--- src/rtl/fifo_pkg.sv ---
// Shared types and widths for the FIFO nibble-to-byte packer.
package fifo_pkg;

    localparam int NIBBLE_W = 4;
    localparam int BYTE_W   = 8;

    typedef enum logic [1:0] {
        S_LO  = 2'd0,
        S_HI  = 2'd1,
        S_OUT = 2'd2
    } state_e;

    // Places the first-read nibble low or high within the packed byte.
    function automatic logic [BYTE_W-1:0] pack_nibbles(
        input logic [NIBBLE_W-1:0] first_nib,
        input logic [NIBBLE_W-1:0] second_nib,
        input bit                  low_first
    );
        return low_first ? {second_nib, first_nib} : {first_nib, second_nib};
    endfunction

endpackage

--- src/rtl/fifo_byte_packer.sv ---
// Packs pairs of 4-bit FIFO words into bytes with a valid/ready output and flush padding.
// Optional byte counter output enabled by defining FIFO_BYTE_PACKER_STATS_EN.
module fifo_byte_packer
    import fifo_pkg::*;
#(
    parameter bit LOW_FIRST = 1'b1
) (
    input  logic                clk,
    input  logic                reset,
    input  logic                fifo_empty,
    output logic                fifo_rd_en,
    input  logic [NIBBLE_W-1:0] fifo_data,
    input  logic                flush,
    output logic [BYTE_W-1:0]   out_data,
    output logic                out_valid,
    input  logic                out_ready,
    output logic                out_partial
`ifdef FIFO_BYTE_PACKER_STATS_EN
    ,
    output logic [15:0]         byte_count
`endif
);

    state_e              state_q, state_d;
    logic                rd_pending_q, rd_pending_d;
    logic                flush_req_q, flush_req_d;
    logic [NIBBLE_W-1:0] first_nib_q, first_nib_d;
    logic [BYTE_W-1:0]   out_data_q, out_data_d;
    logic                out_partial_q, out_partial_d;

    // A pending pad in S_HI must win over fetching a second nibble.
    assign fifo_rd_en = !reset
                      && (state_q == S_LO || state_q == S_HI)
                      && !fifo_empty
                      && !rd_pending_q
                      && !(state_q == S_HI && flush_req_q);

    assign out_valid   = (state_q == S_OUT);
    assign out_data    = out_data_q;
    assign out_partial = out_partial_q;

    always_comb begin
        // NOTE: every _d is given its hold value first so no branch can infer a latch.
        state_d       = state_q;
        first_nib_d   = first_nib_q;
        out_data_d    = out_data_q;
        out_partial_d = out_partial_q;
        rd_pending_d  = fifo_rd_en;
        flush_req_d   = flush_req_q | flush;

        case (state_q)
            S_LO: begin
                if (rd_pending_q) begin
                    first_nib_d = fifo_data;
                    state_d     = S_HI;
                end else if (flush_req_q) begin
                    flush_req_d = flush;
                end
            end
            S_HI: begin
                if (rd_pending_q) begin
                    out_data_d    = pack_nibbles(first_nib_q, fifo_data, LOW_FIRST);
                    out_partial_d = 1'b0;
                    state_d       = S_OUT;
                end else if (flush_req_q) begin
                    out_data_d    = pack_nibbles(first_nib_q, '0, LOW_FIRST);
                    out_partial_d = 1'b1;
                    flush_req_d   = flush;
                    state_d       = S_OUT;
                end
            end
            S_OUT: begin
                if (out_ready) begin
                    state_d = S_LO;
                end
            end
            default: state_d = S_LO;
        endcase
    end

    always_ff @(posedge clk) begin
        // NOTE: state registers take non-blocking assignments so every flop samples pre-edge values.
        if (reset) begin
            state_q       <= S_LO;
            rd_pending_q  <= 1'b0;
            flush_req_q   <= 1'b0;
            first_nib_q   <= '0;
            out_data_q    <= '0;
            out_partial_q <= 1'b0;
        end else begin
            state_q       <= state_d;
            rd_pending_q  <= rd_pending_d;
            flush_req_q   <= flush_req_d;
            first_nib_q   <= first_nib_d;
            out_data_q    <= out_data_d;
            out_partial_q <= out_partial_d;
        end
    end

`ifdef FIFO_BYTE_PACKER_STATS_EN
    logic [15:0] byte_count_q;

    always_ff @(posedge clk) begin
        if (reset) begin
            byte_count_q <= '0;
        end else if (out_valid && out_ready) begin
            byte_count_q <= byte_count_q + 16'd1;
        end
    end

    assign byte_count = byte_count_q;
`endif

endmodule

--- config.mk ---
export PLATFORM = ihp-sg13g2
export DESIGN_NAME = fifo_byte_packer
export DESIGN_NICKNAME = d
export VERILOG_FILES = /design/src/rtl/fifo_pkg.sv /design/src/rtl/fifo_byte_packer.sv
export SDC_FILE = /design/constraint.sdc
export NUM_CORES = 1
export LEC_CHECK = 0
export BUFFER_PORTS_ARGS = -buffer_cell sg13g2_buf_2
export CORE_AREA = 20 20 83 86
export CTS_CLUSTER_DIAMETER = 30
export CTS_CLUSTER_SIZE = 8
export DETAILED_ROUTE_END_ITERATION = 16
export DIE_AREA = 0 0 103 106
export PLACE_DENSITY = 0.6
export SLEW_MARGIN = 20
export SYNTH_ARGS = -nofsm -noshare
export SYNTH_HDL_FRONTEND = slang
export SYNTH_SLANG_ARGS = --single-unit
--- constraint.sdc ---
create_clock -name clk -period 1.8 [get_ports clk]
set_input_delay 0.36 -clock clk [delete_from_list [all_inputs] [get_ports clk]]
set_output_delay 0.36 -clock clk [all_outputs]
set_load 0.01 [all_outputs]
# [Word-level counts from Yosys, hierarchy flattened]
# Index checks and enable logic that the tools add are counted.
[op_classes] n_eq_ne=5 mux=12 bitwise=1 reduce_logical=16
[ops] cell="8-bit 2-to-1 mux" count=2
[ops] cell="2-bit 2-to-1 mux" count=4
[ops] cell="2-bit one-hot mux with 3 select lines" count=1
[ops] cell="1-bit logical AND" count=5
[ops] cell="1-bit 2-to-1 mux" count=5
[ops] cell="1-bit zero test" count=4
[ops] cell="2-bit AND reduction" count=2
[ops] cell="3-bit inequality test (second input constant)" count=1
[ops] cell="3-bit AND reduction" count=1
[ops] cell="2-bit by 1-bit equality test with 1-bit output (second input constant)" count=1
[ops] cell="2-bit equality test (second input constant)" count=1
[ops] cell="2-bit zero test" count=1
[ops] cell="2-bit by 1-bit inequality test with 1-bit output (second input constant)" count=1
[ops] cell="2-bit inequality test (second input constant)" count=1
[ops] cell="2-bit nonzero test" count=1
[ops] cell="2-bit OR reduction" count=1
[ops] cell="1-bit logical OR" count=1
[ops] cell="1-bit OR" count=1
[totals] register_bits=17 in_bits=9 word_cells=40

# [Longest topological paths before layout]
# Gate-level depths: netlist (run 1).
[depth] depth_word=6 mapped_depth=4

# [Worst setup path after synthesis (run 1)]
# Ideal clock, no wire load.
[synth_path] path_type="input to output" start="input port reset" end="output port fifo_rd_en" arrival_ps=696 required_time_ps=1440 setup_slack_ps=744 path_stages=3 n_path_buf=1 path_cell_list="buf_8 > or4_1 > a21oi_1"
[synth_via] elab_chain_len=5
[synth_rtl] item="start: declaration" line_no="fifo_byte_packer.sv:9" source="input logic reset,"
[synth_rtl] item="1-bit zero test" line_no="fifo_byte_packer.sv:32" source="assign fifo_rd_en = !reset"
[synth_rtl] item="1-bit logical AND" line_no="fifo_byte_packer.sv:33" source="&& (state_q == S_LO || state_q == S_HI)"
[synth_rtl] item="1-bit logical AND" line_no="fifo_byte_packer.sv:34" source="&& !fifo_empty"
[synth_rtl] item="1-bit logical AND" line_no="fifo_byte_packer.sv:35" source="&& !rd_pending_q"
[synth_rtl] item="1-bit logical AND" line_no="fifo_byte_packer.sv:36" source="&& !(state_q == S_HI && flush_req_q);"
[synth_rtl] item="end: declaration" line_no="fifo_byte_packer.sv:11" source="output logic fifo_rd_en,"
# No other way between the ends.

# [Worst setup path in the final report (run 1)]
[layout_path] start="register state_q[1]" end="output port fifo_rd_en"
[layout_via] elab_chain_len=6 word_cells_on_any_way=9 cone_classes="1 x eq/ne; 8 x reduce/logical"
[layout_rtl] item="start: declaration" line_no="fifo_byte_packer.sv:24" source="state_e state_q, state_d;"
[layout_rtl] item="start signal: assignment" line_no="fifo_byte_packer.sv:91" source="state_q <= state_d;"
[layout_rtl] item="2-bit by 1-bit equality test with 1-bit output / 2-bit zero test (equally long branches)" line_no="fifo_byte_packer.sv:33, fifo_byte_packer.sv:36"
[layout_rtl] item="1-bit logical OR" line_no="fifo_byte_packer.sv:33"
[layout_rtl] item="1-bit logical AND" line_no="fifo_byte_packer.sv:33"
[layout_rtl] item="1-bit logical AND" line_no="fifo_byte_packer.sv:34"
[layout_rtl] item="1-bit logical AND" line_no="fifo_byte_packer.sv:35"
[layout_rtl] item="1-bit logical AND *" line_no="fifo_byte_packer.sv:36"
# Every way passes the cells marked *; elsewhere a longest branch is shown, timed or not.

==> results by group, run 1 <==
Status
  – Status: finished, final reports clean

Timing
  – Slew Limit Fails: 0
  – Final Critical Period: 1.22 ns
  – Final Skew: 0.00713 ns
  – Max-fanout violation count: 0
  – Slew HR: between 90% and 100%
  – Fmax: 0.820 GHz
  – Final period util: roughly two thirds
  – Final setup violation count: 0
  – Worst-Margin Slew: 0.197 ns
  – Unrepaired setup endpoints after global routing: false
  – Setup Total Neg Slack: 0 ns
  – Fin. Hold Viols: 0

Job
  – Maxcap violations: 0

Pwr
  – Switching Share: between 10% and 20%
  – Pint: 607 uW
  – Peak supply drop: 1.37 mV
  – Total Power: 725 uW
  – Clock share of power: 20.5%
  – Leakage: 0.127 uW
  – Cell Pwr Density: 407 nW/um^2
  – Sequential power share: 72.7%
  – P_sw: 118 uW
  – Comb pwr share: 6.8%

Placement
  – Detailed Place HPWL: around 1.9 mm
  – Cells after DPL: 110
  – GP Congestion: roughly 0.49
  – PortBufs: 19

Cells and area
  – Area delta synth->final: 21.1%
  – Final Non-Filler Cells: about 120
  – Core Util, Final: 47.3%
  – Fraction of layout cells with a size suffix above 1: 24.6%
  – Fillers: 254
  – ANT cells: 0
  – Nets@finish: 126

Worst setup path
  – Crit path cell chain: or4_1 > a21oi_1 > buf_2
  – Slowest cell on the critical path: dfrbpq_1
  – Crit-path max FO: 6
  – CP endpoint kind: primary output
  – Max stage delay on crit path: 0.24 ns
  – CP Data Arrival Time: 0.86 ns
  – Crit Path Class: reg2out
  – Crit path buffers/inverters: 1
  – WP data required: 1.44 ns
  – CP Launch Type: register
  – Top delay family on crit path: flip-flops

Die
  – Num ports: 20
  – Die Footprint: 10900 sq um
  – DIE WIDTH: 103 um
  – FP Rows: 16
  – Tap cell count: 0
  – CORE AREA: ~3800 sq um
  – Starting Density: around 40%
  – Chip Height: 106 um

Synthesis
  – Register area share after synthesis: 56.5%
  – Synth Register Bits: 17
  – Synthesized instance count: 75
  – Mapped cell area: 1470 sq um
  – Syn_area_per_cell: 19.6 sq um
  – Synth cell types: 18
  – Synth warn: 1

Clock tree
  – Post-CTS sizing: 0
  – H-tree depth: 2
  – CTS Buffer Depth: 2
  – Setup bufs post-CTS: 0
  – Clock tree root buffer cell: buf_2
  – Clock Latency Late Sink: 0.20 ns
  – CTS sink count: 17
  – Reg clk slew, reported paths: 0.06 ns
  – Hold Buf Count CTS: 0
  – TritonCTS Buffers: 5
  – CTS tree: built

Route
  – DRC: 0
  – Routed len/inst: just over 20 um
  – DRT antenna net count: 0
  – Detailed Route Iter0 Violations: 17
  – Overall routed net length: 2.44 mm
  – Vias per cell: 4.75
  – DR pass1 iterations: 4
  – Vias after detailed routing: 560

Global routing
  – Largest net degree at the start of global routing: 9
  – Grt total ovfl: 0
  – First-pass GRT wire length: 3.88 mm
  – Initial antenna violation count: 0
  – Number of global-route vias before repair: 609
  – All-Layer GR Usage: 3.51%

Worst hold path
  – Hold Path Class: reg2reg
==> logic make-up (layout without fill, tap and decap cells) <==
logic type             count (synthesis)  count (layout)  share of synthesized area [%]
and+or+nand+nor                       31              31                           20.4
buffers and inverters                  6              33                           5.30
other                                  1              17                          0.493
muxes                                  8               8                           9.85
DFF                                   17              17                           56.5
AOI/OAI and AO/OA                     12              12                           7.39
==> cells in the final DEF (no fill, tap or decap), drive strengths merged <==
cell type and count:
nor2b 17, or4 1, nand3 4, tiehi 17, nand2b 2, nor3 2
buf 27, dfrbpq 17, mux2 8, a21oi 7, nor2 1, inv 6
o21ai 5, nand2 4
==> routing by layer <==
metal | global-route usage, % | up-vias | wire, um | part of all wire, %
Metal4 | 0 | 0 | 16 | 0.66
Metal2 | 9.47 | 223 | 1450 | 59
Metal3 | 5.20 | 6 | 972 | 40
Metal5 | 0 | - | 0 | 0
Metal1 | - | 331 | - | -
==> metrics by stage <==
stage               hold WS (ns)  instance area [sq um]  setup slack (ns)
finish                     0.298                   1780             0.580
global route               0.331                   1780             0.516
CTS                        0.302                   1780             0.567
detailed placement         0.282                   1720             0.607
global placement           0.276                   1720             0.647
floorplan                  0.287                   1590             0.744
==> sequential cells by signal, indices dropped and copies added (netlist names) <==
signal / cells
flush_req_q: 1
out_data: 8
rd_pending_q: 1
first_nib_q: 4
state_q: 2
out_partial: 1
==> Yosys cell counts <==
library cell	number	area [sq um]
dfrbpq_1	17	833
nor2b_1	15	136
mux2_1	8	145
a21oi_1	7	63.5
o21ai_1	5	45.4
nand2_1	4	29.0
nand3_1	4	36.3
inv_1	3	16.3
buf_8	2	47.2
nor2b_2	2	25.4
buf_4	1	14.5
nand2b_1	1	9.07
nand2b_2	1	14.5
nor2_2	1	10.9
nor3_1	1	9.07
nor3_2	1	16.3
or4_1	1	14.5
tiehi	1	7.26
==> final cells by class <==
cell class	instances	area [sq um]	share of cell area (%)
Multi-Input combinational cell	51	555	31.1
Sequential cell	17	833	46.7
Tie cell	17	123	6.92
Timing Repair Buffer	22	194	10.9
Clock buffer	5	45.4	2.54
Inverter	3	16.3	0.916
Clock inverter	3	16.3	0.916
==> path summary, 6_finish.rpt <==
kind              depth (start not counted)  slack (ns)                       end                      from
setup / recovery                          3        0.58                fifo_rd_en   state_q[1]$_SDFFE_PP0P_
hold / removal                            2        0.30  out_partial$_SDFFE_PP0P_  out_partial$_SDFFE_PP0P_
setup reg to reg                          3        0.79  out_data[2]$_SDFFE_PP0P_   state_q[0]$_SDFFE_PP0P_
hold reg to reg                           2        0.30  out_partial$_SDFFE_PP0P_  out_partial$_SDFFE_PP0P_
==> tightest hold or removal path, cell delays in order, from the launching register on <==
cell and delay, ns:
dfrbpq_1 0.19, a21oi_1 0.05, nor2b_1 0.03
==> power by group through the flow <==
stage               Sequential (uW)  Clock [uW]  Combinational [uW]
CTS                             527         154                49.5
global placement                536           0                48.7
global route                    527         172                55.1
floorplan                       534           0                40.1
finish                          528         149                49.2
detailed placement              536           0                49.1
No activity file was read; power rests on OpenSTA's default activity.
==> run 2, diff against run 1 <==
--- a/config.mk
+++ b/config.mk
@@ -5,13 +5,14 @@
 export SDC_FILE = /design/constraint.sdc
 export NUM_CORES = 1
 export LEC_CHECK = 0
+export ABC_AREA = 1
 export BUFFER_PORTS_ARGS = -buffer_cell sg13g2_buf_2
 export CORE_AREA = 20 20 83 86
 export CTS_CLUSTER_DIAMETER = 30
 export CTS_CLUSTER_SIZE = 8
 export DETAILED_ROUTE_END_ITERATION = 16
 export DIE_AREA = 0 0 103 106
-export PLACE_DENSITY = 0.6
+export PLACE_DENSITY = 0.61
 export SLEW_MARGIN = 20
 export SYNTH_ARGS = -nofsm -noshare
 export SYNTH_HDL_FRONTEND = slang
==> constraint.sdc (replaced) <==
create_clock -name clk -period 1.15 [get_ports clk]
set_input_delay 0.23 -clock clk [delete_from_list [all_inputs] [get_ports clk]]
set_output_delay 0.23 -clock clk [all_outputs]
set_load 0.01 [all_outputs]
==> run 2 against run 1 <==
Routed wire length increased by 0.57%. Critical path type unchanged. Synthesized cell count up 23%. Clock power is 56% higher. Setup slack got worse by 0.48 ns. Final area up 4.7%. Total power rose by 69%. First-iteration DRC count is 18% lower. Clock skew is 0.0036 ns lower. Largest cell class unchanged.
==> results by group, run 2 <==
Timing
  – Unrepaired setup endpoints after global routing: false
  – Final period util: approximately nine tenths
  – Worst-Margin Slew: 0.164 ns
  – Setup Total Neg Slack: 0 ns
  – Fmax: 0.952 GHz
  – Fin. Hold Viols: 0
  – Final setup violation count: 0
  – Slew HR: 93.5%
  – WHS: 0.155 ns
  – Final Critical Period: approximately 1.1 ns
  – Final Skew: 0.00353 ns
  – Max-fanout violation count: 0
  – Slew Limit Fails: 0

Die
  – Die Footprint: 10900 sq um
  – DIE WIDTH: between 100 and 150 um
  – Tap cell count: 0
  – Chip Height: around 110 um
  – Starting Density: 39.9%
  – CORE AREA: 3770 sq um
  – Num ports: 20
  – FP Rows: 16

Synthesis
  – Synth Register Bits: 17
  – Top cells by area, synth: dfrbpq_1 (55%), nor2_1 (10%), nor2b_1 (6.0%), nor2_2 (5.1%), nor2b_2 (4.2%)
  – Simple-Gate Fraction of Synth Area: 37.0%
  – Post-synthesis compound-gate area fraction: around 2.4%
  – Xor/xnor cell area share of the yosys netlist: 0%
  – Synth Flop Type: dfrbpq_1
  – Register area share after synthesis: 55.4%
  – Synth top cells by count: nor2_1 (21), dfrbpq_1 (17), nor2b_1 (10)
  – Synthesized instance count: around 90
  – Synth warn: 1
  – Syn_area_per_cell: around 16 sq um
  – Synth cell types: 17
  – Area leader, netlist: dfrbpq_1
  – Mapped cell area: 1500 sq um
  – Post-synthesis mux area share: 0%
  – Cell with the most instances after synthesis: nor2_1
  – Combinational family with the most area after synthesis: simple AND/OR/NAND/NOR gates
  – Synth top area share: 55.4%

Status
  – Status: finished, final reports clean

Cells and area
  – Flip-flop count of the largest register after layout: 8
  – Area delta synth->final: 24.1%
  – Nets@finish: 145
  – ANT cells: 0
  – Commonest cells after routing, fill and taps aside: buf_2 (24), nor2_1 (20), tiehi (17), dfrbpq_1 (16), nor2b_1 (10)
  – Fraction of layout cells with a size suffix above 1: 30.7%
  – Fillers: 245
  – Commonest non-fill, non-tap cell in the layout: buf_2

Worst setup path
  – CP endpoint kind: primary output
  – Crit Path Class: reg2out
  – Crit-path max FO: 6
  – WP data required: slightly above 0.9 ns
  – CP Data Arrival Time: 0.82 ns
  – CP Launch Type: register

Route
  – Vias per cell: 4.52
  – DRC: 0
  – Vias after detailed routing: approximately 620
  – Routed len/inst: 17.9 um
  – Detailed Route Iter0 Violations: 14
  – DR pass1 iterations: 3
  – Overall routed net length: 2.45 mm
  – DRT antenna net count: 0

Clock tree
  – Reg clk slew, reported paths: 0.05 ns
  – Clock Latency Late Sink: 0.19 ns
  – Clock tree root buffer cell: buf_2
  – CTS tree: built
  – H-tree depth: 2
  – CTS Buffer Depth: 2
  – Setup bufs post-CTS: 0
  – TritonCTS Buffers: 5
  – CTS sink count: 17

Placement
  – Detailed Place HPWL: 1.98 mm
  – PortBufs: 19
  – GP Congestion: 0.497

Pwr
  – Leakage: 0.122 uW
  – Peak supply drop: 6.11 mV
  – Cell Pwr Density: 657 nW/um^2

Global routing
  – First-pass GRT wire length: between 3 and 4 mm
  – Grt total ovfl: 0
  – Initial antenna violation count: 0
  – Number of global-route vias before repair: 728
  – All-Layer GR Usage: 3.54%
  – Largest net degree at the start of global routing: 9

Job
  – Maxcap violations: 0

Worst hold path
  – Hold Path Class: in2reg
run 2: final cells by class:
type,count,area [sq um],area share [%]
inverters,5,32.7,1.75
clock inverters,3,16.3,0.875
repair buffers,23,218,11.7
clock buffers,5,45.4,2.43
multi-input cells,67,597,32.0
flip-flops and latches,17,835,44.7
tie cells,17,123,6.61
run 2: final timing paths:
path	startpoint	endpoint	slack, ns	cells after the start
max	state_q[0]$_SDFFE_PP0P_	fifo_rd_en	0.1	4
min	fifo_empty	rd_pending_q$_SDFF_PP0_	0.15	2
max reg2reg	state_q[0]$_SDFFE_PP0P_	out_data[5]$_SDFFE_PP0P_	0.28	6
min reg2reg	out_data[3]$_SDFFE_PP0P_	out_data[3]$_SDFFE_PP0P_	0.31	2
run 2: routing by layer:
layer | wire, um | vias up | GRT usage, %
Metal1 | - | 369 | -
Metal2 | 1360 | 248 | 9.01
Metal3 | 1090 | 2 | 5.66
Metal4 | 5 | 0 | 0
Metal5 | 0 | - | 0
run 2: cell families after synthesis:
family          Yosys count
flops                    17
compound gates            4
buf+inv                   7
other cells               1
simple gates             63
run 2: repair_timing:
action                     CTS  global route
hold buffers                 0             0
setup endpoints to repair    0             1
resized for setup            0             2
run 2: power breakdown:
part / switching [uW] / internal, uW
clock: 139 / 94.1
sequential: 18.7 / 846
combinational: 66.0 / 63.6
run 2: stage by stage:
stage / util (%) / std cells / instance area (sq um) / setup WS, ns / power (uW)
2_1_floorplan: - / 108 / 1620 / 0.375 / 964
3_3_place_gp: 47.7 / 129 / 1800 / 0.293 / 1000
3_5_place_dp: 47.7 / 129 / 1800 / 0.277 / 1010
4_1_cts: 49.3 / 137 / 1860 / 0.0604 / 1230
5_1_grt: 49.5 / 137 / 1870 / 0.00510 / 1280
6_report: 49.5 / 137 / 1870 / 0.0999 / 1230
run 2: critical path, cell delays in order (launching register included):
cell	delay [ns]
dfrbpq_1	0.24
nand2_1	0.09
nand2_1	0.10
nor3_1	0.09
buf_2	0.11
